[config.mk]
export PLATFORM = asap7
export DESIGN_NAME = raster_engine
export DESIGN_NICKNAME = d
export VERILOG_FILES = /design/src/rtl/raster_engine_pkg.sv /design/src/rtl/raster_line_step.sv /design/src/rtl/raster_engine.sv
export SDC_FILE = /design/constraint.sdc
export NUM_CORES = 1
export LEC_CHECK = 0
export BUFFER_PORTS_ARGS = -buffer_cell BUFx2_ASAP7_75t_R
export CORE_UTILIZATION = 41
export CORNER = BC
export DETAILED_ROUTE_END_ITERATION = 8
export MAX_ROUTING_LAYER = M5
export PLACE_DENSITY = 0.64
export SYNTH_ARGS = -nofsm -noshare
export SYNTH_HDL_FRONTEND = slang
export SYNTH_SLANG_ARGS = --single-unit
[constraint.sdc]
# times in ps, capacitances in fF
create_clock -name clk -period 790 [get_ports clk]
set_clock_uncertainty 10 [all_clocks]
set_input_delay 0 -clock clk [delete_from_list [all_inputs] [get_ports clk]]
set_output_delay 0 -clock clk [all_outputs]
set_load 5 [all_outputs]
[src/rtl/raster_engine_pkg.sv]
// Shared raster command encoding, FSM state encoding and framebuffer geometry.
// The geometry constants are also consumed by the VGA scan-out.
package raster_engine_pkg;

  localparam int RASTER_FB_WIDTH  = 214;
  localparam int RASTER_FB_HEIGHT = 160;
  localparam int RASTER_ADDR_W    = 16;

  typedef enum logic [1:0] {
    CMD_FILL  = 2'd0,
    CMD_POINT = 2'd1,
    CMD_LINE  = 2'd2,
    CMD_RECT  = 2'd3
  } raster_command_t;

  typedef enum logic [1:0] {
    ST_IDLE  = 2'd0,
    ST_SETUP = 2'd1,
    ST_DRAW  = 2'd2
  } raster_state_t;

endpackage

[src/rtl/raster_line_step.sv]
// Bresenham line walker: loaded from the endpoints on init, advances one
// candidate per step, flags the final candidate and whether the next step moves in y.
module raster_line_step (
  input  logic       clk,
  input  logic       rst_sync,
  input  logic [7:0] x0,
  input  logic [7:0] y0,
  input  logic [7:0] x1,
  input  logic [7:0] y1,
  input  logic       init,
  input  logic       step,
  output logic [8:0] x,
  output logic [8:0] y,
  output logic       last,
  output logic       move_y,
  output logic       y_neg
);

  // dy is held negated, so err = dx + dy starts the classic all-octant form.
  logic signed [11:0] dx, dy, err;
  logic signed [12:0] e2, dx_e, dy_e;
  logic [8:0] x_end, y_end;
  logic [7:0] adx, ady;
  logic       x_neg, move_x;

  always_comb begin
    adx    = (x1 >= x0) ? (x1 - x0) : (x0 - x1);
    ady    = (y1 >= y0) ? (y1 - y0) : (y0 - y1);
    e2     = {err, 1'b0};
    dx_e   = {dx[11], dx};
    dy_e   = {dy[11], dy};
    move_x = (e2 >= dy_e);
    move_y = (e2 <= dx_e);
    last   = (x == x_end) && (y == y_end);
  end

  always_ff @(posedge clk) begin
    if (rst_sync) begin
      x     <= '0;
      y     <= '0;
      x_end <= '0;
      y_end <= '0;
      dx    <= '0;
      dy    <= '0;
      err   <= '0;
      x_neg <= 1'b0;
      y_neg <= 1'b0;
    end else if (init) begin
      x     <= {1'b0, x0};
      y     <= {1'b0, y0};
      x_end <= {1'b0, x1};
      y_end <= {1'b0, y1};
      dx    <= $signed({4'b0000, adx});
      dy    <= -$signed({4'b0000, ady});
      err   <= $signed({4'b0000, adx}) - $signed({4'b0000, ady});
      x_neg <= (x1 < x0);
      y_neg <= (y1 < y0);
    end else if (step && !last) begin
      if (move_x) x <= x_neg ? x - 9'd1 : x + 9'd1;
      if (move_y) y <= y_neg ? y - 9'd1 : y + 9'd1;
      err <= err + (move_x ? dy : 12'sd0) + (move_y ? dx : 12'sd0);
    end
  end

endmodule

[src/rtl/raster_engine.sv]
// Raster command receiver: turns FILL/POINT/LINE/RECT into one candidate pixel
// per clock on the framebuffer write port, skipping off-screen candidates.
module raster_engine
  import raster_engine_pkg::*;
#(
  parameter int FB_WIDTH  = RASTER_FB_WIDTH,
  parameter int FB_HEIGHT = RASTER_FB_HEIGHT,
  parameter int ADDR_W    = RASTER_ADDR_W
) (
  input  logic              clk,
  input  logic              rst_sync,
  input  raster_command_t   gpu_command,
  input  logic [7:0]        gpu_x0,
  input  logic [7:0]        gpu_y0,
  input  logic [7:0]        gpu_x1,
  input  logic [7:0]        gpu_y1,
  input  logic [2:0]        gpu_colour,
  input  logic              gpu_execute_request,
  output logic              gpu_busy,
  output logic              fb_write_en,
  output logic [ADDR_W-1:0] fb_addr,
  output logic [2:0]        fb_colour,
  output raster_state_t     state_dbg
);

  // Handshake: a one-cycle gpu_execute_request is taken only in IDLE; gpu_busy
  // is high from the next cycle through the last candidate, and requests while
  // busy are dropped. The cycle gpu_busy falls can already accept a new request.

  localparam logic [ADDR_W-1:0] ROW_STEP = ADDR_W'(FB_WIDTH);

  raster_state_t   state, state_next;
  raster_command_t cmd_r;
  logic [7:0]      x0_r, y0_r, x1_r, y1_r;
  logic [2:0]      colour_r;

  logic [8:0]        xmin, xmax, ymax, cur_x, cur_y;
  logic [ADDR_W-1:0] row_base, start_row;
  logic [8:0]        sx_min, sx_max, sy_min, sy_max;
  logic [8:0]        cand_x, cand_y, line_x, line_y;
  logic              is_line, rect_last, last_cand;
  logic              line_last, line_move_y, line_y_neg;

  raster_line_step u_line (
    .clk      (clk),
    .rst_sync (rst_sync),
    .x0       (x0_r),
    .y0       (y0_r),
    .x1       (x1_r),
    .y1       (y1_r),
    .init     (state == ST_SETUP),
    .step     ((state == ST_DRAW) && is_line),
    .x        (line_x),
    .y        (line_y),
    .last     (line_last),
    .move_y   (line_move_y),
    .y_neg    (line_y_neg)
  );

  // FILL and POINT reuse the rectangle walker with fixed or degenerate bounds.
  always_comb begin
    sx_min = {1'b0, x0_r};
    sx_max = {1'b0, x0_r};
    sy_min = {1'b0, y0_r};
    sy_max = {1'b0, y0_r};
    case (cmd_r)
      CMD_FILL: begin
        sx_min = '0;
        sx_max = 9'(FB_WIDTH - 1);
        sy_min = '0;
        sy_max = 9'(FB_HEIGHT - 1);
      end
      CMD_RECT: begin
        sx_min = {1'b0, (x0_r < x1_r) ? x0_r : x1_r};
        sx_max = {1'b0, (x0_r < x1_r) ? x1_r : x0_r};
        sy_min = {1'b0, (y0_r < y1_r) ? y0_r : y1_r};
        sy_max = {1'b0, (y0_r < y1_r) ? y1_r : y0_r};
      end
      default: ;
    endcase
    start_row = ADDR_W'(sy_min) * ROW_STEP;
    is_line   = (cmd_r == CMD_LINE);
    cand_x    = is_line ? line_x : cur_x;
    cand_y    = is_line ? line_y : cur_y;
    rect_last = (cur_x == xmax) && (cur_y == ymax);
    last_cand = is_line ? line_last : rect_last;
  end

  always_ff @(posedge clk) begin
    if (rst_sync) state <= ST_IDLE;
    else          state <= state_next;
  end

  always_comb begin
    state_next = state;
    case (state)
      ST_IDLE:  if (gpu_execute_request) state_next = ST_SETUP;
      ST_SETUP: state_next = ST_DRAW;
      ST_DRAW:  if (last_cand) state_next = ST_IDLE;
      default:  state_next = ST_IDLE;
    endcase
  end

  always_ff @(posedge clk) begin
    if (rst_sync) begin
      cmd_r    <= CMD_FILL;
      x0_r     <= '0;
      y0_r     <= '0;
      x1_r     <= '0;
      y1_r     <= '0;
      colour_r <= '0;
      xmin     <= '0;
      xmax     <= '0;
      ymax     <= '0;
      cur_x    <= '0;
      cur_y    <= '0;
      row_base <= '0;
    end else begin
      case (state)
        ST_IDLE: if (gpu_execute_request) begin
          cmd_r    <= gpu_command;
          x0_r     <= gpu_x0;
          y0_r     <= gpu_y0;
          x1_r     <= gpu_x1;
          y1_r     <= gpu_y1;
          colour_r <= gpu_colour;
        end
        ST_SETUP: begin
          xmin     <= sx_min;
          xmax     <= sx_max;
          ymax     <= sy_max;
          cur_x    <= sx_min;
          cur_y    <= sy_min;
          row_base <= start_row;
        end
        ST_DRAW: begin
          if (is_line) begin
            if (line_move_y && !line_last)
              row_base <= line_y_neg ? row_base - ROW_STEP : row_base + ROW_STEP;
          end else if (!rect_last) begin
            if (cur_x == xmax) begin
              cur_x    <= xmin;
              cur_y    <= cur_y + 9'd1;
              row_base <= row_base + ROW_STEP;
            end else begin
              cur_x <= cur_x + 9'd1;
            end
          end
        end
        default: ;
      endcase
    end
  end

  always_comb begin
    gpu_busy    = (state != ST_IDLE);
    fb_write_en = (state == ST_DRAW) &&
                  (cand_x < 9'(FB_WIDTH)) && (cand_y < 9'(FB_HEIGHT));
    fb_addr     = (state == ST_DRAW) ? row_base + ADDR_W'(cand_x) : '0;
    fb_colour   = colour_r;
    state_dbg   = state;
  end

endmodule
[asap7_excerpts/config.mk]
# Some lines of asap7/config.mk
# The design's config.mk overrides what is set with ?=.
export DONT_USE_CELLS          = *x1p*_ASAP7* *xp*_ASAP7*
export DONT_USE_CELLS          += SDF* ICG*
export IO_PLACER_H             ?= M4
export IO_PLACER_V             ?= M5
export MIN_ROUTING_LAYER       ?= M2
export MIN_CLK_ROUTING_LAYER   ?= M4
export MAX_ROUTING_LAYER       ?= M7
[asap7_excerpts/tech.lef]
# Some lines of asap7/lef/asap7_tech_1x_201209.lef
LAYER M1
  TYPE ROUTING ;
  DIRECTION VERTICAL ;
  PITCH 0.036 ;
  WIDTH 0.018 ;
END M1
LAYER M2
  TYPE ROUTING ;
  DIRECTION HORIZONTAL ;
  WIDTH 0.018 ;
  PITCH 0.045 0.036 ;
END M2
LAYER M3
  TYPE ROUTING ;
  DIRECTION VERTICAL ;
  PITCH 0.036 ;
  WIDTH 0.018 ;
END M3
LAYER M4
  TYPE ROUTING ;
  DIRECTION HORIZONTAL ;
  PITCH 0.048 ;
  WIDTH 0.024 ;
END M4
LAYER M5
  TYPE ROUTING ;
  DIRECTION VERTICAL ;
  PITCH 0.048 ;
  WIDTH 0.024 ;
END M5
LAYER M6
  TYPE ROUTING ;
  DIRECTION HORIZONTAL ;
  PITCH 0.064 ;
  WIDTH 0.032 ;
END M6
LAYER M7
  TYPE ROUTING ;
  DIRECTION VERTICAL ;
  PITCH 0.064 ;
  WIDTH 0.032 ;
  TYPE ROUTING ;
  DIRECTION VERTICAL ;
END M7
# Some lines of asap7/lef/asap7sc7p5t_28_R_1x_220121a.lef
SITE asap7sc7p5t
  CLASS CORE ;
  SIZE 0.054 BY 0.270 ;
END asap7sc7p5t
[asap7_excerpts/setRC.tcl]
# Some lines of asap7/setRC.tcl
# Resistance in kohm and capacitance in fF, per um of wire. Final timing uses extracted values instead.
set_layer_rc -layer M2 -resistance 4.62311E-02 -capacitance 1.84542E-01
set_layer_rc -layer M3 -resistance 3.63251E-02 -capacitance 1.53955E-01
set_layer_rc -layer M4 -resistance 2.03083E-02 -capacitance 1.89434E-01
set_layer_rc -layer M5 -resistance 1.93005E-02 -capacitance 1.71593E-01
set_layer_rc -layer M6 -resistance 1.18619E-02 -capacitance 1.76146E-01
set_layer_rc -layer M7 -resistance 1.25311E-02 -capacitance 1.47030E-01
set_wire_rc -signal -resistance 3.23151E-02 -capacitance 1.73323E-01
set_wire_rc -clock -resistance 5.13971E-02 -capacitance 1.44549E-01
[asap7_excerpts/cells.lib]
/* Parts of the Liberty data used for synthesis and timing (excerpt, values as in the source). It
   holds, for a selection of cell families, the type with the most instances after synthesis of run
   1. It also covers part of the worst setup path after layout of run 1. Delay tables are given for
   some arcs of that path. Of an arc's conditions, only those that set its delay on the path are
   kept. The other tables are samples, cut to their first index points. Units and nominal
   conditions, the same in each file, are given once. Other cells, attributes and tables are
   omitted. */
/* asap7/lib/NLDM/asap7sc7p5t_AO_RVT_FF_nldm_211120.lib.gz */
library (asap7sc7p5t_AO_RVT_FF_nldm_211120) {
  delay_model : table_lookup;
  capacitive_load_unit (1,ff);
  leakage_power_unit : "1pW";
  time_unit : "1ps";
  voltage_unit : "1V";
  nom_temperature : 0;
  nom_voltage : 0.77;
  operating_conditions (PVT_0P77V_0C) {
    process : 1;
    temperature : 0;
    voltage : 0.77;
  }
  lu_table_template (delay_template_7x7_x1) {
    variable_1 : input_net_transition;
    variable_2 : total_output_net_capacitance;
  }
  cell (AO21x1_ASAP7_75t_R) {
    area : 0.08748;
    pin (Y) {
      direction : output;
      function : "(A1 * A2) + (B)";
      timing () {
        related_pin : "B";
        timing_sense : positive_unate;
        timing_type : combinational;
        when : "(!A1 * A2)";
        cell_fall (delay_template_7x7_x1) {
          index_1 ("5, 10, 20, 40, 80, 160, 320");
          index_2 ("0.72, 1.44, 2.88, 5.76, 11.52, 23.04, 46.08");
          values ( \
            "14.9859, 17.1689, 20.9613, 27.8794, 41.2786, 67.9014, 121.083", \
            "16.1007, 18.2854, 22.0666, 28.9953, 42.4014, 69.0261, 122.209", \
            "18.1893, 20.3957, 24.1997, 31.1317, 44.5267, 71.1549, 124.335", \
            "21.4145, 23.7052, 27.5874, 34.5734, 48.0512, 74.688, 127.859", \
            "26.231, 28.6314, 32.6428, 39.769, 53.2913, 80.0352, 133.199", \
            "33.7709, 36.3984, 40.5847, 47.8101, 61.3779, 88.0961, 141.433", \
            "45.2899, 48.1824, 52.787, 60.49, 74.245, 101.124, 154.347" \
          );
        }
      }
    }
    pin (A1) {
      direction : input;
      capacitance : 0.620008;
    }
    pin (A2) {
      direction : input;
      capacitance : 0.634173;
    }
    pin (B) {
      direction : input;
      capacitance : 0.634463;
    }
  }
}
/* asap7/lib/NLDM/asap7sc7p5t_INVBUF_RVT_FF_nldm_220122.lib.gz */
library (asap7sc7p5t_INVBUF_RVT_FF_nldm_211120) {
  cell (INVx1_ASAP7_75t_R) {
    area : 0.04374;
    leakage_power () {
      value : 32.6162;
    }
    pin (Y) {
      direction : output;
      function : "!A";
    }
    pin (A) {
      direction : input;
      capacitance : 0.683716;
    }
  }
}
/* asap7/lib/NLDM/asap7sc7p5t_SIMPLE_RVT_FF_nldm_211120.lib.gz */
library (asap7sc7p5t_SIMPLE_RVT_FF_nldm_250407) {
  lu_table_template (delay_template_7x7) {
    variable_1 : input_net_transition;
    variable_2 : total_output_net_capacitance;
  }
  power_lut_template (power_template_7x7) {
    variable_1 : input_transition_time;
    variable_2 : total_output_net_capacitance;
  }
  cell (AND2x4_ASAP7_75t_R) {
    area : 0.1458;
    pin (Y) {
      direction : output;
      function : "(A * B)";
      timing () {
        related_pin : "A";
        timing_sense : positive_unate;
        timing_type : combinational;
        cell_rise (delay_template_7x7) {
          index_1 ("5, 10, 20, 40, 80, 160, 320");
          index_2 ("2.88, 5.76, 11.52, 23.04, 46.08, 92.16, 184.32");
          values ( \
            "14.1591, 16.6576, 20.9702, 28.8884, 44.2646, 74.8238, 135.855", \
            "15.1338, 17.6328, 21.9474, 29.8748, 45.2522, 75.8174, 136.846", \
            "16.8354, 19.3491, 23.6948, 31.6259, 47.0055, 77.5706, 138.591", \
            "19.2631, 21.8257, 26.2379, 34.2473, 49.6735, 80.2376, 141.254", \
            "22.5092, 25.1424, 29.6168, 37.6645, 53.1453, 83.7773, 144.788", \
            "26.2042, 29.0096, 33.6181, 41.7608, 57.2003, 87.833, 148.959", \
            "29.3374, 32.5218, 37.4749, 45.8641, 61.4765, 92.1453, 153.268" \
          );
        }
      }
    }
    pin (A) {
      direction : input;
      capacitance : 1.12829;
    }
    pin (B) {
      direction : input;
      capacitance : 1.0873;
    }
  }
  cell (NAND2x1_ASAP7_75t_R) {
    area : 0.08748;
    cell_leakage_power : 73.0228;
    leakage_power () {
      value : 73.0228;
    }
    pin (Y) {
      direction : output;
      function : "(!A) + (!B)";
      internal_power () {
        related_pin : "B";
        rise_power (power_template_7x7) {
          index_1 ("5, 10");
          index_2 ("0.72, 1.44");
          values ( \
            "0.258992, 0.283162", \
            "0.236216, 0.257186" \
          );
        }
      }
    }
    pin (A) {
      direction : input;
      capacitance : 1.07898;
    }
    pin (B) {
      direction : input;
      capacitance : 1.08055;
    }
  }
  cell (OR5x1_ASAP7_75t_R) {
    area : 0.11664;
    pin (Y) {
      direction : output;
      function : "(A) + (B) + (C) + (D) + (E)";
      timing () {
        related_pin : "E";
        timing_sense : positive_unate;
        timing_type : combinational;
        cell_fall (delay_template_7x7) {
          index_1 ("5, 10, 20, 40, 80, 160, 320");
          index_2 ("0.72, 1.44, 2.88, 5.76, 11.52, 23.04, 46.08");
          values ( \
            "31.5083, 34.6834, 39.835, 48.3359, 63.0679, 90.3514, 143.77", \
            "32.3439, 35.5111, 40.6736, 49.1681, 63.9006, 91.1815, 144.6", \
            "33.7983, 36.968, 42.1233, 50.6051, 65.3382, 92.6386, 146.06", \
            "36.176, 39.3605, 44.5211, 53.0345, 67.7755, 95.0875, 148.482", \
            "39.1863, 42.4702, 47.7857, 56.4203, 71.3412, 98.781, 152.188", \
            "43.464, 46.8916, 52.3713, 61.2829, 76.4368, 104.05, 157.606", \
            "50.9656, 54.6716, 60.5459, 69.905, 85.5438, 113.487, 167.243" \
          );
        }
      }
    }
    pin (A) {
      direction : input;
      capacitance : 0.56734;
    }
    pin (B) {
      direction : input;
      capacitance : 0.522478;
    }
    pin (C) {
      direction : input;
      capacitance : 0.520474;
    }
    pin (D) {
      direction : input;
      capacitance : 0.52088;
    }
    pin (E) {
      direction : input;
      capacitance : 0.561649;
    }
  }
}
/* asap7/lib/NLDM/asap7sc7p5t_SEQ_RVT_FF_nldm_220123.lib */
library (asap7sc7p5t_SEQ_RVT_FF_nldm_220123) {
  power_lut_template (passive_power_template_7x1) {
    variable_1 : input_transition_time;
  }
  cell (DFFHQNx1_ASAP7_75t_R) {
    area : 0.2916;
    leakage_power () {
      value : 150.698;
    }
    pin (QN) {
      direction : output;
      function : "IQN";
    }
    pin (CLK) {
      direction : input;
      capacitance : 0.52201;
      internal_power () {
        when : "(!D * !QN)";
        fall_power (passive_power_template_7x1) {
          index_1 ("5, 10, 20");
          values ( \
            "0.729938, 0.724046, 0.718802" \
          );
        }
      }
    }
    pin (D) {
      direction : input;
      capacitance : 0.62135;
    }
    ff (IQN,IQNN) {
      clocked_on : "CLK";
      next_state : "!D";
    }
  }
}
* Word-level counts from Yosys, hierarchy flattened
Cells that the tools add are included.
** Cells by class
- Add/subtract/negate cells :: 17
- Multiply operators :: 1
- $lt $le $gt $ge :: 10
- Eq/ne operators :: 16
- Muxes and demuxes :: 43
- Reduce and logical (&&, ||, !) cells :: 25
** Operator list (count)
- two-way mux 8 bit :: 13
- two-way mux 16 bit :: 6
- two-way mux 9 bit :: 10
- one-hot mux 8 bit (2 select lines) :: 4
- adder 9 x 1 -> 9 bit, second input constant :: 4
- two-way mux 12 bit :: 3
- one-hot mux 9 bit (2 select lines) :: 2
- less-than comparator 8 bit :: 4
- one-hot mux 16 bit (2 select lines) :: 1
- subtractor 8 bit :: 4
- adder 12 bit :: 2
- == test 9 x 8 -> 1 bit :: 2
- == test 9 bit :: 2
- less-than comparator 9 x 8 -> 1 bit, second input constant :: 2
- subtractor 9 x 1 -> 9 bit, second input constant :: 2
- adder 16 x 8 -> 16 bit, second input constant :: 1
- adder 16 x 9 -> 16 bit :: 1
- >= comparator 8 bit :: 2
- subtractor 16 x 8 -> 16 bit, second input constant :: 1
- multiplier 9 x 7 -> 15 bit, second input constant :: 1
- >= comparator 13 x 12 -> 1 bit :: 1
- <= comparator 13 x 9 -> 1 bit :: 1
- negator 8 -> 12 bit :: 1
- AND reduction 2 bit :: 6
- other kinds (17) :: 36
** Word-level totals
- Register bits after elaboration :: 168
- Input port bits :: 40
- Word-level logic and storage cells :: 136

* Longest topological paths before layout
Gate-level depths: netlist of run 1.
- Depth in word-level cells :: 7
- Depth in mapped cells :: 29

* By module
A second synthesis of run 1 with hierarchy kept.
** Unflattened totals
- Cells, all modules :: 1791
- Area total of the unflattened synthesis :: 218.919 sq um
** By module, submodules not included
- raster_engine :: instances 1, cells each 1014, area each 124.105 sq um, seq. area each 27.994 sq um
- raster_line_step :: instances 1, cells each 777, area each 94.814 sq um, seq. area each 18.954 sq um

* Worst setup path before layout of run 1
Ideal clock, no wire load.
- Path type :: reg-to-reg
- From :: register y0_r[4]
- To :: register row_base[12]
- Library setup time :: 14.1 ps
- Arrival :: 615.1 ps
- Data required time :: 765.9 ps
- Slack :: 150.8 ps
- Stages on the path, launching flop included :: 23
- Buffers on the path :: 3
- Clock period less this slack :: 639.2 ps
- Cells stage by stage :: DFFHQNx1 -> INVx1 -> OA211x2 -> OAI21x1 -> AO31x2 -> AO21x1 -> BUFx6f -> OA22x2 -> BUFx3 -> INVx3 -> BUFx4f -> FAx1 -> OR3x1 -> FAx1 -> FAx1 -> MAJx2 -> OAI21x1 -> OR5x1 -> AND5x1 -> OA21x2 -> AO21x1 -> OR4x1 -> NAND3x1
** On the way
- Longest elaborated chain between the ends :: 5
** Ends and longest elaborated chain
- start, declared :: RTL line raster_engine.sv:34 : logic [7:0] x0_r, y0_r, x1_r, y1_r;
- start signal, assigned :: RTL line raster_engine.sv:123 : y0_r <= gpu_y0;
- less-than comparator 8 bit :: RTL line raster_engine.sv:76 : sy_min = {1'b0, (y0_r < y1_r) ? y0_r : y1_r};
- two-way mux 8 bit :: RTL line raster_engine.sv:76
- one-hot mux 8 bit (2 select lines) * :: RTL line raster_engine.sv:66 : case (cmd_r)
- multiplier 9 x 7 -> 15 bit * :: RTL line raster_engine.sv:81 : start_row = ADDR_W'(sy_min) * ROW_STEP;
- one-hot mux 16 bit (2 select lines) * :: RTL line raster_engine.sv:119 : case (state)
- end signal, assigned :: RTL line raster_engine.sv:134 : row_base <= start_row;
- end signal, assigned :: RTL line raster_engine.sv:139 : row_base <= line_y_neg ? row_base - ROW_STEP : row_base + ROW_STEP;
- end signal, assigned :: RTL line raster_engine.sv:144 : row_base <= row_base + ROW_STEP;
- end, declared :: RTL line raster_engine.sv:38 : logic [ADDR_W-1:0] row_base, start_row;
Every way passes the cells marked *; elsewhere a longest branch is shown, timed or not.
A chain may end at the register's enable or synchronous reset.

* Worst setup path in the final report of run 1
- From :: register y1_r[6]
- To :: register row_base[12]
** On the way
- Longest elaborated chain between the ends :: 5
** Ends and longest elaborated chain
- start, declared :: RTL line raster_engine.sv:34
- start signal, assigned :: RTL line raster_engine.sv:125 : y1_r <= gpu_y1;
- less-than comparator 8 bit :: RTL line raster_engine.sv:76
- two-way mux 8 bit * :: RTL line raster_engine.sv:76
- one-hot mux 8 bit (2 select lines) * :: RTL line raster_engine.sv:66
- multiplier 9 x 7 -> 15 bit * :: RTL line raster_engine.sv:81
- one-hot mux 16 bit (2 select lines) * :: RTL line raster_engine.sv:119
Marks and branches as above.

* Cells and area after synthesis of run 1, for the excerpt's cell types
** Cells by type
- DFFHQNx1 :: count 161, total area 46.948 sq um
- INVx1 :: count 140, total area 6.124 sq um
- NAND2x1 :: count 130, total area 11.372 sq um
- AO21x1 :: count 123, total area 10.760 sq um
- OR5x1 :: count 4, total area 0.467 sq um
- AND2x4 :: count 2, total area 0.292 sq um
- types not in the excerpt (45) :: count 1096, total area 127.517 sq um
- all cells :: count 1656, total area 203.478 sq um

* Cell delays on the worst setup path of the routed design of run 1
Extracted parasitics: loads include the wires, and delays are computed at the effective capacitance, not at the whole load.
** Launch
- Path type :: reg-to-reg
- Launch clock arrival :: 61.2 ps
** Arc by arc
- DFFHQNx1 :: arc CLK->QN, edge in and out rise->rise, wire delay to the input 0.0 ps, slew at the input 12.2 ps, fanout 9, load capacitance 9.23 fF, cell delay 62.9 ps, arrival at the output 124.1 ps
- XNOR2x2 :: arc B->Y, edge in and out rise->rise, wire delay to the input 0.9 ps, slew at the input 64.1 ps, fanout 2, load capacitance 2.34 fF, cell delay 32.5 ps, arrival at the output 157.5 ps
- AND2x4 :: arc A->Y, edge in and out rise->rise, wire delay to the input 0.2 ps, slew at the input 12.7 ps, fanout 3, load capacitance 2.87 fF, cell delay 15.5 ps, arrival at the output 173.2 ps
- AND4x2 :: arc D->Y, edge in and out rise->rise, wire delay to the input 0.1 ps, slew at the input 9.0 ps, fanout 4, load capacitance 5.25 fF, cell delay 34.0 ps, arrival at the output 207.3 ps
- NAND2x1 :: arc A->Y, edge in and out rise->fall, wire delay to the input 1.0 ps, slew at the input 25.1 ps, fanout 2, load capacitance 1.72 fF, cell delay 10.6 ps, arrival at the output 219.0 ps
- AO21x1 :: arc A2->Y, edge in and out fall->fall, wire delay to the input 0.3 ps, slew at the input 14.5 ps, fanout 9, load capacitance 9.10 fF, cell delay 35.5 ps, arrival at the output 254.8 ps
- OA22x2 :: arc A2->Y, edge in and out fall->fall, wire delay to the input 2.1 ps, slew at the input 51.3 ps, fanout 12, load capacitance 12.04 fF, cell delay 42.2 ps, arrival at the output 299.1 ps
- INVx1 :: arc A->Y, edge in and out fall->rise, wire delay to the input 2.8 ps, slew at the input 38.9 ps, fanout 13, load capacitance 11.87 fF, cell delay 45.9 ps, arrival at the output 347.8 ps
- FAx1 :: arc B->CON, edge in and out rise->fall, wire delay to the input 1.6 ps, slew at the input 78.0 ps, fanout 4, load capacitance 3.60 fF, cell delay 43.1 ps, arrival at the output 392.5 ps
- FAx1 :: arc CON->SN, edge in and out fall->rise, wire delay to the input 0.0 ps, slew at the input 55.1 ps, fanout 2, load capacitance 2.40 fF, cell delay 28.8 ps, arrival at the output 421.3 ps
- XNOR2x2 :: arc A->Y, edge in and out rise->fall, wire delay to the input 0.3 ps, slew at the input 57.9 ps, fanout 1, load capacitance 1.72 fF, cell delay 33.9 ps, arrival at the output 455.5 ps
- FAx1 :: arc CI->SN, edge in and out fall->fall, wire delay to the input 0.1 ps, slew at the input 10.2 ps, fanout 5, load capacitance 5.71 fF, cell delay 87.7 ps, arrival at the output 543.3 ps
- FAx1 :: arc B->CON, edge in and out fall->rise, wire delay to the input 1.1 ps, slew at the input 115.5 ps, fanout 2, load capacitance 3.41 fF, cell delay 57.8 ps, arrival at the output 602.2 ps
- MAJx2 :: arc B->Y, edge in and out rise->rise, wire delay to the input 0.3 ps, slew at the input 73.6 ps, fanout 1, load capacitance 1.52 fF, cell delay 31.9 ps, arrival at the output 634.3 ps
- OAI21x1 :: arc B->Y, edge in and out rise->fall, wire delay to the input 0.1 ps, slew at the input 12.3 ps, fanout 1, load capacitance 0.59 fF, cell delay 7.9 ps, arrival at the output 642.4 ps
- OR5x1 :: arc E->Y, edge in and out fall->fall, wire delay to the input 0.0 ps, slew at the input 10.1 ps, fanout 2, load capacitance 1.45 fF, cell delay 35.5 ps, arrival at the output 677.9 ps
- AND5x1 :: arc E->Y, edge in and out fall->fall, wire delay to the input 0.2 ps, slew at the input 15.4 ps, fanout 2, load capacitance 1.50 fF, cell delay 22.5 ps, arrival at the output 700.6 ps
- OA21x2 :: arc A2->Y, edge in and out fall->fall, wire delay to the input 0.1 ps, slew at the input 10.6 ps, fanout 1, load capacitance 0.69 fF, cell delay 17.2 ps, arrival at the output 717.9 ps
- AO21x1 :: arc B->Y, edge in and out fall->fall, wire delay to the input 0.0 ps, slew at the input 6.2 ps, fanout 2, load capacitance 1.84 fF, cell delay 18.4 ps, arrival at the output 736.3 ps
- OR4x1 :: arc C->Y, edge in and out fall->fall, wire delay to the input 0.2 ps, slew at the input 13.6 ps, fanout 1, load capacitance 1.40 fF, cell delay 29.2 ps, arrival at the output 765.7 ps
- NAND3x1 :: arc C->Y, edge in and out fall->rise, wire delay to the input 0.1 ps, slew at the input 15.5 ps, fanout 1, load capacitance 0.70 fF, cell delay 14.3 ps, arrival at the output 780.1 ps
** End of the path
- Arrival :: 780.2 ps
- Data required time :: 828.3 ps
- Slack :: 48.2 ps

==> results of run 1 <==
==> sequential cells by signal, summed over array words and instances, names as in the netlist, 2 cells and up <==
signal,count
u_line.x_end,8
u_line.y_end,8
x0_r,8
ymax,8
xmin,8
u_line.dx,8
state_dbg,2
row_base,15
xmax,8
y1_r,8
y0_r,8
u_line.err,12
u_line.dy,9
cur_y,9
cur_x,9
u_line.y,9
cmd_r,2
x1_r,8
u_line.x,9
fb_colour,3
==> cell usage in the layout (no fill, tap or decap), types with 11 or more instances in the layout <==
cell      netlist  layout
OA211x2       107     107
AND3x1         68      68
AND2x2         71      71
AND4x1         27      27
DFFHQNx1      161     161
AO21x1        123     123
OR3x1          55      55
FAx1           31      31
OAI21x1        21      21
OAI22x1        23      23
NOR2x1         73      73
XNOR2x2       121     121
AOI21x1        34      34
OA22x2         21      21
AND5x1         11      11
NAND2x1       130     129
MAJx2          45      45
OA21x2         87      87
BUFx2         114     253
XOR2x2         31      31
AO22x1         22      22
BUFx16f         0      16
INVx1         140     139
OR2x2          19      19
AOI211x1       16      16
AO221x1        13      13
OR4x1          24      24
==> final cells by class <==
cell class                 count  area [um2]
clock buffer                  23       6.678
timing repair buffer         256       18.74
sequential                   161       46.95
tie                            1     0.04374
inverter                     143       6.357
tap                          164       4.782
multi-input combinational   1223       140.3
fill                        2368       267.7
clock inverter                 8      0.9914
==> routing by layer <==
metal,up-vias,part of all wire [%]
M7,-,0
M6,0,0
M5,0,1.7
M4,73,9.6
M3,978,48
M2,8908,41
M1,6023,-
==> power breakdown <==
part / total (mW) / switching [mW] / internal, mW
Combinational: 0.693 / 0.332 / 0.361
Clock: 0.399 / 0.150 / 0.249
Sequential: 0.409 / 0.0551 / 0.354
Total: 1.50 / 0.536 / 0.964
==> tightest hold or removal path, cell delays in order <==
cell and delay [ps]:
BUFx2 10, BUFx2 12, BUFx2 12, BUFx2 25, AO21x1 17, AOI21x1 6
==> what timing repair did <==
| action | 4_1_cts | 5_1_grt |
|---|---|---|
| hold endpoints to repair | 62 | 0 |
| hold buffers | 189 | 0 |
| setup endpoints to repair | 0 | 0 |
| setup buffers | 0 | 0 |
==> worst max path at each step <==
stage                          from                        end  slack (ps)  depth (start not counted)
4_1_cts        y1_r[6]$_SDFFE_PP0P_  row_base[12]$_SDFFE_PP0P_          51                         19
3_3_place_gp   y1_r[6]$_SDFFE_PP0P_  row_base[12]$_SDFFE_PP0P_          68                         19
3_5_place_dp   y1_r[6]$_SDFFE_PP0P_  row_base[12]$_SDFFE_PP0P_          55                         19
2_1_floorplan  y0_r[4]$_SDFFE_PP0P_  row_base[12]$_SDFFE_PP0P_         151                         22
5_1_grt        y1_r[6]$_SDFFE_PP0P_  row_base[12]$_SDFFE_PP0P_          25                         19
6_report       y1_r[6]$_SDFFE_PP0P_  row_base[12]$_SDFFE_PP0P_          48                         19
==> kinds of logic (layout without fill, tap and decap cells) <==
family / after synthesis / count (layout) / synth area share (%)
xor+xnor: 156 / 156 / 12.32
fa+ha+maj: 76 / 76 / 6.012
compound gates: 497 / 497 / 28.42
simple gates: 494 / 494 / 22.18
other cells: 1 / 1 / 0.02150
flops: 161 / 161 / 23.07
buf+inv: 271 / 430 / 7.975
==> through the flow <==
| step | util [%] | setup WS, ps | instances |
|---|---|---|---|
| global placement | 41.29 | 67.92 | 1759 |
| CTS | 45.65 | 51.34 | 1979 |
| floorplan | - | 150.8 | 1656 |
| global route | 45.65 | 24.57 | 1979 |
| finish | 45.65 | 48.17 | 1979 |
| detailed placement | 41.29 | 55.25 | 1759 |
==> impl_metrics.yaml, run 1 <==
clocking:
  clock-sinks: 161
  clk_pin_slew_ps: 12
  worst_skew_pair.late_latency_ps: 62
  cts_resized: 0
  clockBufferDepth: 2
  clockRootBuffer: "BUFx8"
  tritoncts: "done"
  htree_levels: 4
  cts_buffers: 17
logic_synthesis:
  syn_avg_cell_area_um2: 0.1229
  ys.flop_type: "DFFHQNx1"
  ys_seq_elements: 161
  synthTopCellsByArea: "DFFHQNx1, XNOR2x2, OA211x2"
  synth_top_area_cell: "DFFHQNx1"
  synth.distinct_cells: 51
  yosysSeqAreaShare_pct: 23.07
  netlist_area_um2: 203.5
  synth_commonest_cells: "DFFHQNx1, INVx1, NAND2x1"
  syn-instance-count: 1656
  ys_warn_count: 1
  syn_nets: 1727
  synth-async-reset-ratio_pct: 0
  synth.most_common_cell: "DFFHQNx1"
  synth_top_area_share_pct: 23.07
sta:
  fmax_ghz: 1.348
  period_share_pct: 93.90
  worstMarginPinSlew_ps: 262.4
  fin_crit_ps: 741.8
  whs_ps: 6.923
  setup_viol: 0
  setup_tns_ps: 0
  rsz0062_at_grt: "no"
  relSlewSlack_pct: 18.00
  slew_violations: 0
  finalHoldViolCount: 0
floorplanning:
  die_y_um: 24.28
  start_util_pct: 41.31
  design.core.area_um2: 492.6
  num_io_pins: 63
  num_rows: 82
  dieArea_um2: 589.4
  die_x_um: 24.28
setup_path:
  crit_slowest_cell: "FAx1"
  crit_path_start_kind: "register"
  arrival_ps: 780
  cp_num_buf_inv: 1
  worstSetupPathType: "register to register"
  timing.rr.start: "y1_r[6]$_SDFFE_PP0P_"
  rr_worst_depth: 19
  path_cells: "XNOR2x2 > AND2x4 > AND4x2 > NAND2x1 > AO21x1 > OA22x2 > INVx1 > FAx1 > XNOR2x2 > FAx1 > FAx1 > MAJx2 > OAI21x1 > OR5x1 > AND5x1 > OA21x2 > AO21x1 > OR4x1 > NAND3x1"
  r2r-end: "row_base[12]$_SDFFE_PP0P_"
  cpMostUsedCell: "FAx1"
  cp_max_fo: 13
  cpPeakStageDelay_ps: 88
  required_ps: 828
  reg2reg_slack_ps: 48
  endpoint_kind: "register"
  crit_family: "adder cells"
global_routing:
  grtUsagem4_pct: 2.239
  grt_pass1_wl_mm: 7.789
  m2_usage_pct: 25.97
  top_usage_layer: "M2"
  grt_max_degree: 86
  m3_usage_pct: 20.96
  grt_pass1_vias: 13960
  grt_overflow: 0
  grt_use_total_pct: 13.67
route:
  drc: 0
  firstDrtPassIters: 4
  via_count: 15980
  ant_nets: 0
  via_per_inst: 8.076
  m4_length_um: 499
  wl_m2_mm: 2.105
  drt_first_iter_violations: 478
  wire_per_inst_um: 2.615
  wl_mm: 5.176
  wl_m3_mm: 2.485
status:
  status: "finished, final reports clean"
pwr:
  p_total_mw: 1.501
  power_leakage_nw: 152.2
  powerDensity_nw_per_um2: 6674
  ir_drop_v: 0.002586
hold_path:
  whs_endpoint: "xmax[0]$_SDFFE_PP0P_"
  hold_path_class: "input pin to register"
  hold_start: "rst_sync"
  whs_path_depth: 6
placed_design:
  hpwl_mm: 3.678
  numPortBuffers: 62
  placed_cell_area_um2: 203.4
  place_congestion: 0.6740
job:
  maxCapViolCount: 0
cells_and_area:
  antenna_cells: 0
  area_growth_pct: 10.50
  num-nets-final: 1874
  stdcell_area_um2: 224.9
  drive_gt1_share_pct: 44.85
(Power assumes the default switching activity.)
==> inputs of run 2 (changes only) <==
CAP_MARGIN = 0   (was default)
CORE_ASPECT_RATIO = 1.1   (was default)
==> run 2 against run 1 <==
Worst hold slack worse by 0.78 ps. Clock-buffer cell count is 2 lower. Sequential cell count stayed put. First-iteration DRC count is 18% lower. Non-clock buffer count is 4 higher. Design area is 1.0% higher. Sequential share of layout area is 0.21 points lower. Register-to-register slack hardly changed. Fmax hardly changed. Global-route usage is 0.19 points lower. Clock power is 9.0% higher. Largest cell class unchanged.
==> impl_metrics.yaml, run 2 (same netlist as run 1, synthesis figures left out) <==
route:
  via_per_inst: 7.979
  drt_first_iter_violations: 394
  via_count: 15900
  drc: 0
  wire_per_inst_um: 2.527
  ant_nets: 0
  wl_mm: 5.034
  firstDrtPassIters: 5
sta:
  rsz0062_at_grt: "no"
  period_share_pct: 93.99
  fin_crit_ps: 742.5
  relSlewSlack_pct: 5.167
  fmax_ghz: 1.347
  setup_viol: 0
  whs_ps: 6.141
  slew_violations: 0
  setup_tns_ps: 0
  finalHoldViolCount: 0
  worstMarginPinSlew_ps: 303.5
placed_design:
  numPortBuffers: 62
  hpwl_mm: 3.583
  place_congestion: 0.6813
status:
  status: "finished, final reports clean"
cells_and_area:
  antenna_cells: 0
  largest_reg_flops: 15
  largestRegisters: "row_base x15, u_line.err x12"
  drive_gt1_share_pct: 45.00
  layout_commonest_cell: "BUFx2"
  final_util_pct: 46.22
  num-nets-final: 1878
  final_cell_mix: "BUFx2, DFFHQNx1, INVx1, NAND2x1, AO21x1"
  largest-register: "row_base"
  area_growth_pct: 11.65
  n_fill_cell: 2374
pwr:
  ir_drop_v: 0.002493
  powerDensity_nw_per_um2: 6733
  power_leakage_nw: 153.4
global_routing:
  grt_pass1_wl_mm: 7.801
  grt_overflow: 0
  grt_use_total_pct: 13.48
  grt_pass1_vias: 14400
  grt_max_degree: 86
setup_path:
  crit_path_start_kind: "register"
  worstSetupPathType: "register to register"
  endpoint_kind: "register"
  crit_slowest_cell: "FAx1"
  cp_max_fo: 13
  startpoint: "y1_r[5]$_SDFFE_PP0P_"
  cpPeakStageDelay_ps: 89
  crit_family: "adder cells"
  timing.rr.start: "y1_r[5]$_SDFFE_PP0P_"
  cp_num_buf_inv: 1
  path_cells: "XNOR2x1 > AND2x4 > AND4x2 > NAND2x1 > AO21x1 > OA22x2 > INVx1 > FAx1 > XNOR2x2 > FAx1 > FAx1 > MAJx2 > OAI21x1 > OR5x1 > AND5x1 > OA21x2 > AO21x1 > OR4x1 > NAND3x1"
  arrival_ps: 781
  required_ps: 829
  cpMostUsedCell: "FAx1"
clocking:
  tritoncts: "done"
  clockRootBuffer: "BUFx8"
  clockBufferDepth: 2
  worst_skew_pair.late_latency_ps: 64
  clk_pin_slew_ps: 14
  cts_setup_buffers: 0
  htree_levels: 4
  clock-sinks: 161
  cts_buffers: 17
floorplanning:
  num_io_pins: 63
  design.core.area_um2: 491.5
  die_x_um: 23.24
  num_rows: 86
  die_y_um: 25.36
  dieArea_um2: 589.5
  start_util_pct: 41.40
job:
  maxCapViolCount: 0
hold_path:
  hold_start: "gpu_x1[6]"
  hold_path_class: "input pin to register"
## run 2: cell count changes in the layout (fill, tap and decap cells not counted), moves of 2 or more
cell and delta:
INVx3 -2, INVx6 +2, CKINVDCx6p67 +2, INVx5 -3
## run 2: worst register-to-register path: cells and delay by family (launching register included)
| kind | cells | stage delay, ps |
|---|---|---|
| adder cells (fa/ha/maj) | 4 | 251 |
| AND/OR/NAND/NOR | 7 | 169 |
| AO/OA/AOI/OAI | 5 | 121 |
| XOR/XNOR | 2 | 64 |
| flip-flops | 1 | 62 |
| buffers and inverters | 1 | 54 |
## run 2: worst paths after layout
| kind | depth (start not counted) | slack, ps | endpoint |
|---|---|---|---|
| worst max-delay path | 19 | 47 | row_base[12]$_SDFFE_PP0P_ |
| worst min register to register | 1 | 25 | xmin[3]$_SDFFE_PP0P_ |
| worst min-delay path | 7 | 6 | x1_r[6]$_SDFFE_PP0P_ |
| worst max register to register | 19 | 47 | row_base[12]$_SDFFE_PP0P_ |
## run 2: per-layer routing
metal | vias to the layer above | share of wire (%) | track usage (%) | wire length, um
M6 | 0 | 0 | - | 0
M4 | 69 | 7.2 | 2.014 | 364
M2 | 8962 | 41 | 25.22 | 2063
M7 | - | 0 | - | 0
M1 | 6032 | - | - | -
M5 | 0 | 1.8 | 2.015 | 92
M3 | 832 | 50 | 20.93 | 2514
## run 2: what timing repair did
| item | in CTS | in global routing |
|---|---|---|
| hold buffers | 192 | 0 |
| endpoints found under the hold margin | 55 | 0 |
| resized for setup | 0 | 0 |
| endpoints found under the setup margin | 0 | 0 |
## run 2: where the power goes
| part | switching [mW] | total (mW) | leakage (nW) | internal (mW) |
|---|---|---|---|---|
| logic | 0.325 | 0.685 | 119 | 0.360 |
| clock network | 0.168 | 0.435 | 8.19 | 0.267 |
| registers | 0.0564 | 0.410 | 26.2 | 0.354 |
| total | 0.549 | 1.53 | 153 | 0.980 |
## run 2: area by class of cell
| type | instances | area [um2] | share of cell area, % |
|---|---|---|---|
| multi-input cells | 1223 | 140.3 | 61.76 |
| flip-flops and latches | 161 | 46.95 | 20.66 |
| repair buffers | 260 | 19.04 | 8.381 |
| clock buffers | 21 | 6.853 | 3.016 |
| inverters | 143 | 6.357 | 2.798 |
| well taps | 172 | 5.016 | 2.208 |
| clock inverters | 11 | 2.610 | 1.149 |
| tie cells | 1 | 0.04374 | 0.01925 |
## run 2: stage by stage
step | setup WS, ps | cell area, um2 | std cells | power (mW)
2_1_floorplan | 150.8 | 203.5 | 1656 | 1.018
3_3_place_gp | 66.08 | 203.7 | 1768 | 1.069
3_5_place_dp | 55.54 | 203.7 | 1768 | 1.073
4_1_cts | 50.57 | 227.2 | 1992 | 1.527
5_1_grt | 32.36 | 227.2 | 1992 | 1.570
6_report | 47.47 | 227.2 | 1992 | 1.530
==> inputs of run 3 (changes only) <==
--- a/config.mk
+++ b/config.mk
@@ -7,3 +7,2 @@
 export LEC_CHECK = 0
-export BUFFER_PORTS_ARGS = -buffer_cell BUFx2_ASAP7_75t_R
 export CAP_MARGIN = 0
@@ -13,4 +12,5 @@
 export DETAILED_ROUTE_END_ITERATION = 8
+export DONT_BUFFER_PORTS = 1
 export MAX_ROUTING_LAYER = M5
-export PLACE_DENSITY = 0.64
+export PLACE_DENSITY = 0.63
 export SYNTH_ARGS = -nofsm -noshare
==> constraint.sdc (replaced) <==
# times in ps, capacitances in fF
create_clock -name clk -period 790 [get_ports clk]
set_clock_uncertainty 10 [all_clocks]
set_input_delay 158 -clock clk [delete_from_list [all_inputs] [get_ports clk]]
set_output_delay 158 -clock clk [all_outputs]
set_load 10 [all_outputs]
==> run 3 against run 2 <==
Fmax shrank 2.8%. Power down 3.3%. Critical path depth down 1. Register-to-register slack worse by 3 ps. Sequential power about the same. Highest routed layer unchanged. Combinational power decreased by 4.2%. Sequential cell count unchanged. Worst setup slack lost 21 ps.
==> impl_metrics.yaml, run 3 (same netlist as run 1, synthesis figures left out) <==
sta:
  relSlewSlack_pct: 20.14
  rsz0062_at_grt: "no"
  setup_tns_ps: 0
  whs_ps: 24.82
  finalHoldViolCount: 0
  fin_crit_ps: 763.7
  worstMarginPinSlew_ps: 255.6
  period_share_pct: 96.67
  fmax_ghz: 1.309
  slew_violations: 0
  setup_viol: 0
hold_path:
  hold_path_class: "register to register"
  hold_start: "xmin[2]$_SDFFE_PP0P_"
  whs_endpoint: "xmin[2]$_SDFFE_PP0P_"
  whs_path_depth: 1
setup_path:
  worstSetupPathType: "register to output port"
  crit_family: "adder cells"
  crit_path_start_kind: "register"
  arrival_ps: 596
  rr_worst_depth: 19
  timing.rr.start: "y1_r[5]$_SDFFE_PP0P_"
  required_ps: 622
  r2r-end: "row_base[12]$_SDFFE_PP0P_"
  crit_slowest_cell: "DFFHQNx1"
  cp_max_fo: 17
  path_cells: "NAND2x1 > AO21x1 > FAx1 > FAx1 > FAx1 > INVx1 > MAJx2 > MAJx2 > MAJx2 > MAJx2 > INVx1 > FAx1 > OR3x1 > OR2x2 > OR3x1 > OR2x2 > XOR2x2 > AND2x2"
  cp_num_buf_inv: 2
  reg2reg_slack_ps: 45
  endpoint_kind: "output port"
  cpPeakStageDelay_ps: 82
pwr:
  power_leakage_nw: 141.3
  clock_power_share_pct: 28.0
  p_switching_uw: 542.8
  p_total_mw: 1.480
  switching_share_pct: 36.69
  p_comb_share_pct: 44.3
  powerDensity_nw_per_um2: 7083
  ir_drop_v: 0.002751
  internal_power_uw: 936.7
  seqPwrFrac_pct: 27.7
cells_and_area:
  final_cell_mix: "DFFHQNx1, INVx1, NAND2x1, AO21x1, XNOR2x2"
  area_growth_pct: 2.666
  largest_reg_flops: 15
  largestRegisters: "row_base x15, u_line.err x12"
  num-nets-final: 1625
  antenna_cells: 0
  drive_gt1_share_pct: 36.06
  layout_commonest_cell: "DFFHQNx1"
  stdcell_area_um2: 208.9
  largest-register: "row_base"
floorplanning:
  num_rows: 86
  die_x_um: 23.24
  start_util_pct: 41.40
  die_y_um: 25.36
  dieArea_um2: 589.5
  design.core.area_um2: 491.5
  num_io_pins: 63
route:
  drt_first_iter_violations: 382
  wire_per_inst_um: 2.767
  wl_mm: 4.812
  ant_nets: 0
  via_count: 14600
  firstDrtPassIters: 4
  drc: 0
  via_per_inst: 8.396
clocking:
  cts_setup_buffers: 0
  tritoncts: "done"
  clock-sinks: 161
  htree_levels: 4
  clockBufferDepth: 2
  cts_buffers: 17
  holdBufCountCts: 0
  clockRootBuffer: "BUFx8"
  cts_resized: 0
  clk_pin_slew_ps: 14
  worst_skew_pair.late_latency_ps: 64
global_routing:
  grt_max_degree: 77
  grt_overflow: 0
  grt_pass1_wl_mm: 7.250
  grt_pass1_vias: 12830
  grt_use_total_pct: 12.72
placed_design:
  placed_cell_area_um2: 199.3
  hpwl_mm: 3.531
  place_congestion: 0.6803
  numPortBuffers: 0
job:
  maxCapViolCount: 0
status:
  status: "finished, final reports clean"
-- run 3: worst register-to-register path: stages (launching register included) --
cell and delay (ps):
DFFHQNx1 62, XNOR2x1 29, AND2x4 21, AND4x2 34, NAND2x1 10, AO21x1 34
OA22x2 44, INVx1 54, FAx1 74, XNOR2x2 34, FAx1 88, FAx1 57
MAJx2 32, OAI21x1 8, OR5x1 36, AND5x1 23, OA21x2 17, AO21x1 19
OR4x1 29, NAND3x1 15
-- run 3: metrics by stage --
step | utilization, % | std cells | worst slack, ps
2_1_floorplan | - | 1656 | 141.2
3_3_place_gp | 40.54 | 1707 | 62.52
3_5_place_dp | 40.54 | 1707 | 55.06
4_1_cts | 42.50 | 1739 | 28.62
5_1_grt | 42.50 | 1739 | 8.244
6_report | 42.50 | 1739 | 26.27
-- run 3: final cells by class --
type / count / area (um2)
fillers: 2406 / 282.6
flip-flops and latches: 161 / 46.95
clock buffers: 20 / 6.299
inverters: 143 / 6.342
clock inverters: 12 / 3.324
multi-input cells: 1223 / 140.3
well taps: 172 / 5.016
tie cells: 1 / 0.04374
repair buffers: 7 / 0.6124
-- run 3: worst max-delay path by stage --
stage                     startpoint                         to  slack (ps)  depth (start not counted)
5_1_grt        cmd_r[0]$_SDFFE_PP0P_                fb_addr[15]           8                         18
3_5_place_dp    y1_r[6]$_SDFFE_PP0P_  row_base[12]$_SDFFE_PP0P_          55                         19
4_1_cts        cmd_r[0]$_SDFFE_PP0P_                fb_addr[15]          29                         18
6_report       cmd_r[0]$_SDFFE_PP0P_                fb_addr[15]          26                         18
3_3_place_gp    y1_r[6]$_SDFFE_PP0P_  row_base[12]$_SDFFE_PP0P_          63                         19
2_1_floorplan  cmd_r[1]$_SDFFE_PP0P_                fb_addr[15]         141                         21
-- run 3: power groups by stage --
stage	combinational, mW	sequential, mW	clock, mW
after floorplan	0.633	0.390	0
after global placement	0.650	0.418	0
after detailed placement	0.653	0.418	0
after CTS	0.655	0.409	0.417
after global routing	0.680	0.412	0.428
final	0.656	0.409	0.415
-- run 3: per-layer routing --
layer / track usage [%] / vias up / wire (um)
M7: - / - / 0
M6: - / 0 / 0
M5: 1.722 / 0 / 74
M4: 4.201 / 75 / 509
M3: 19.01 / 775 / 2320
M2: 22.73 / 8224 / 1908
M1: - / 5526 / -
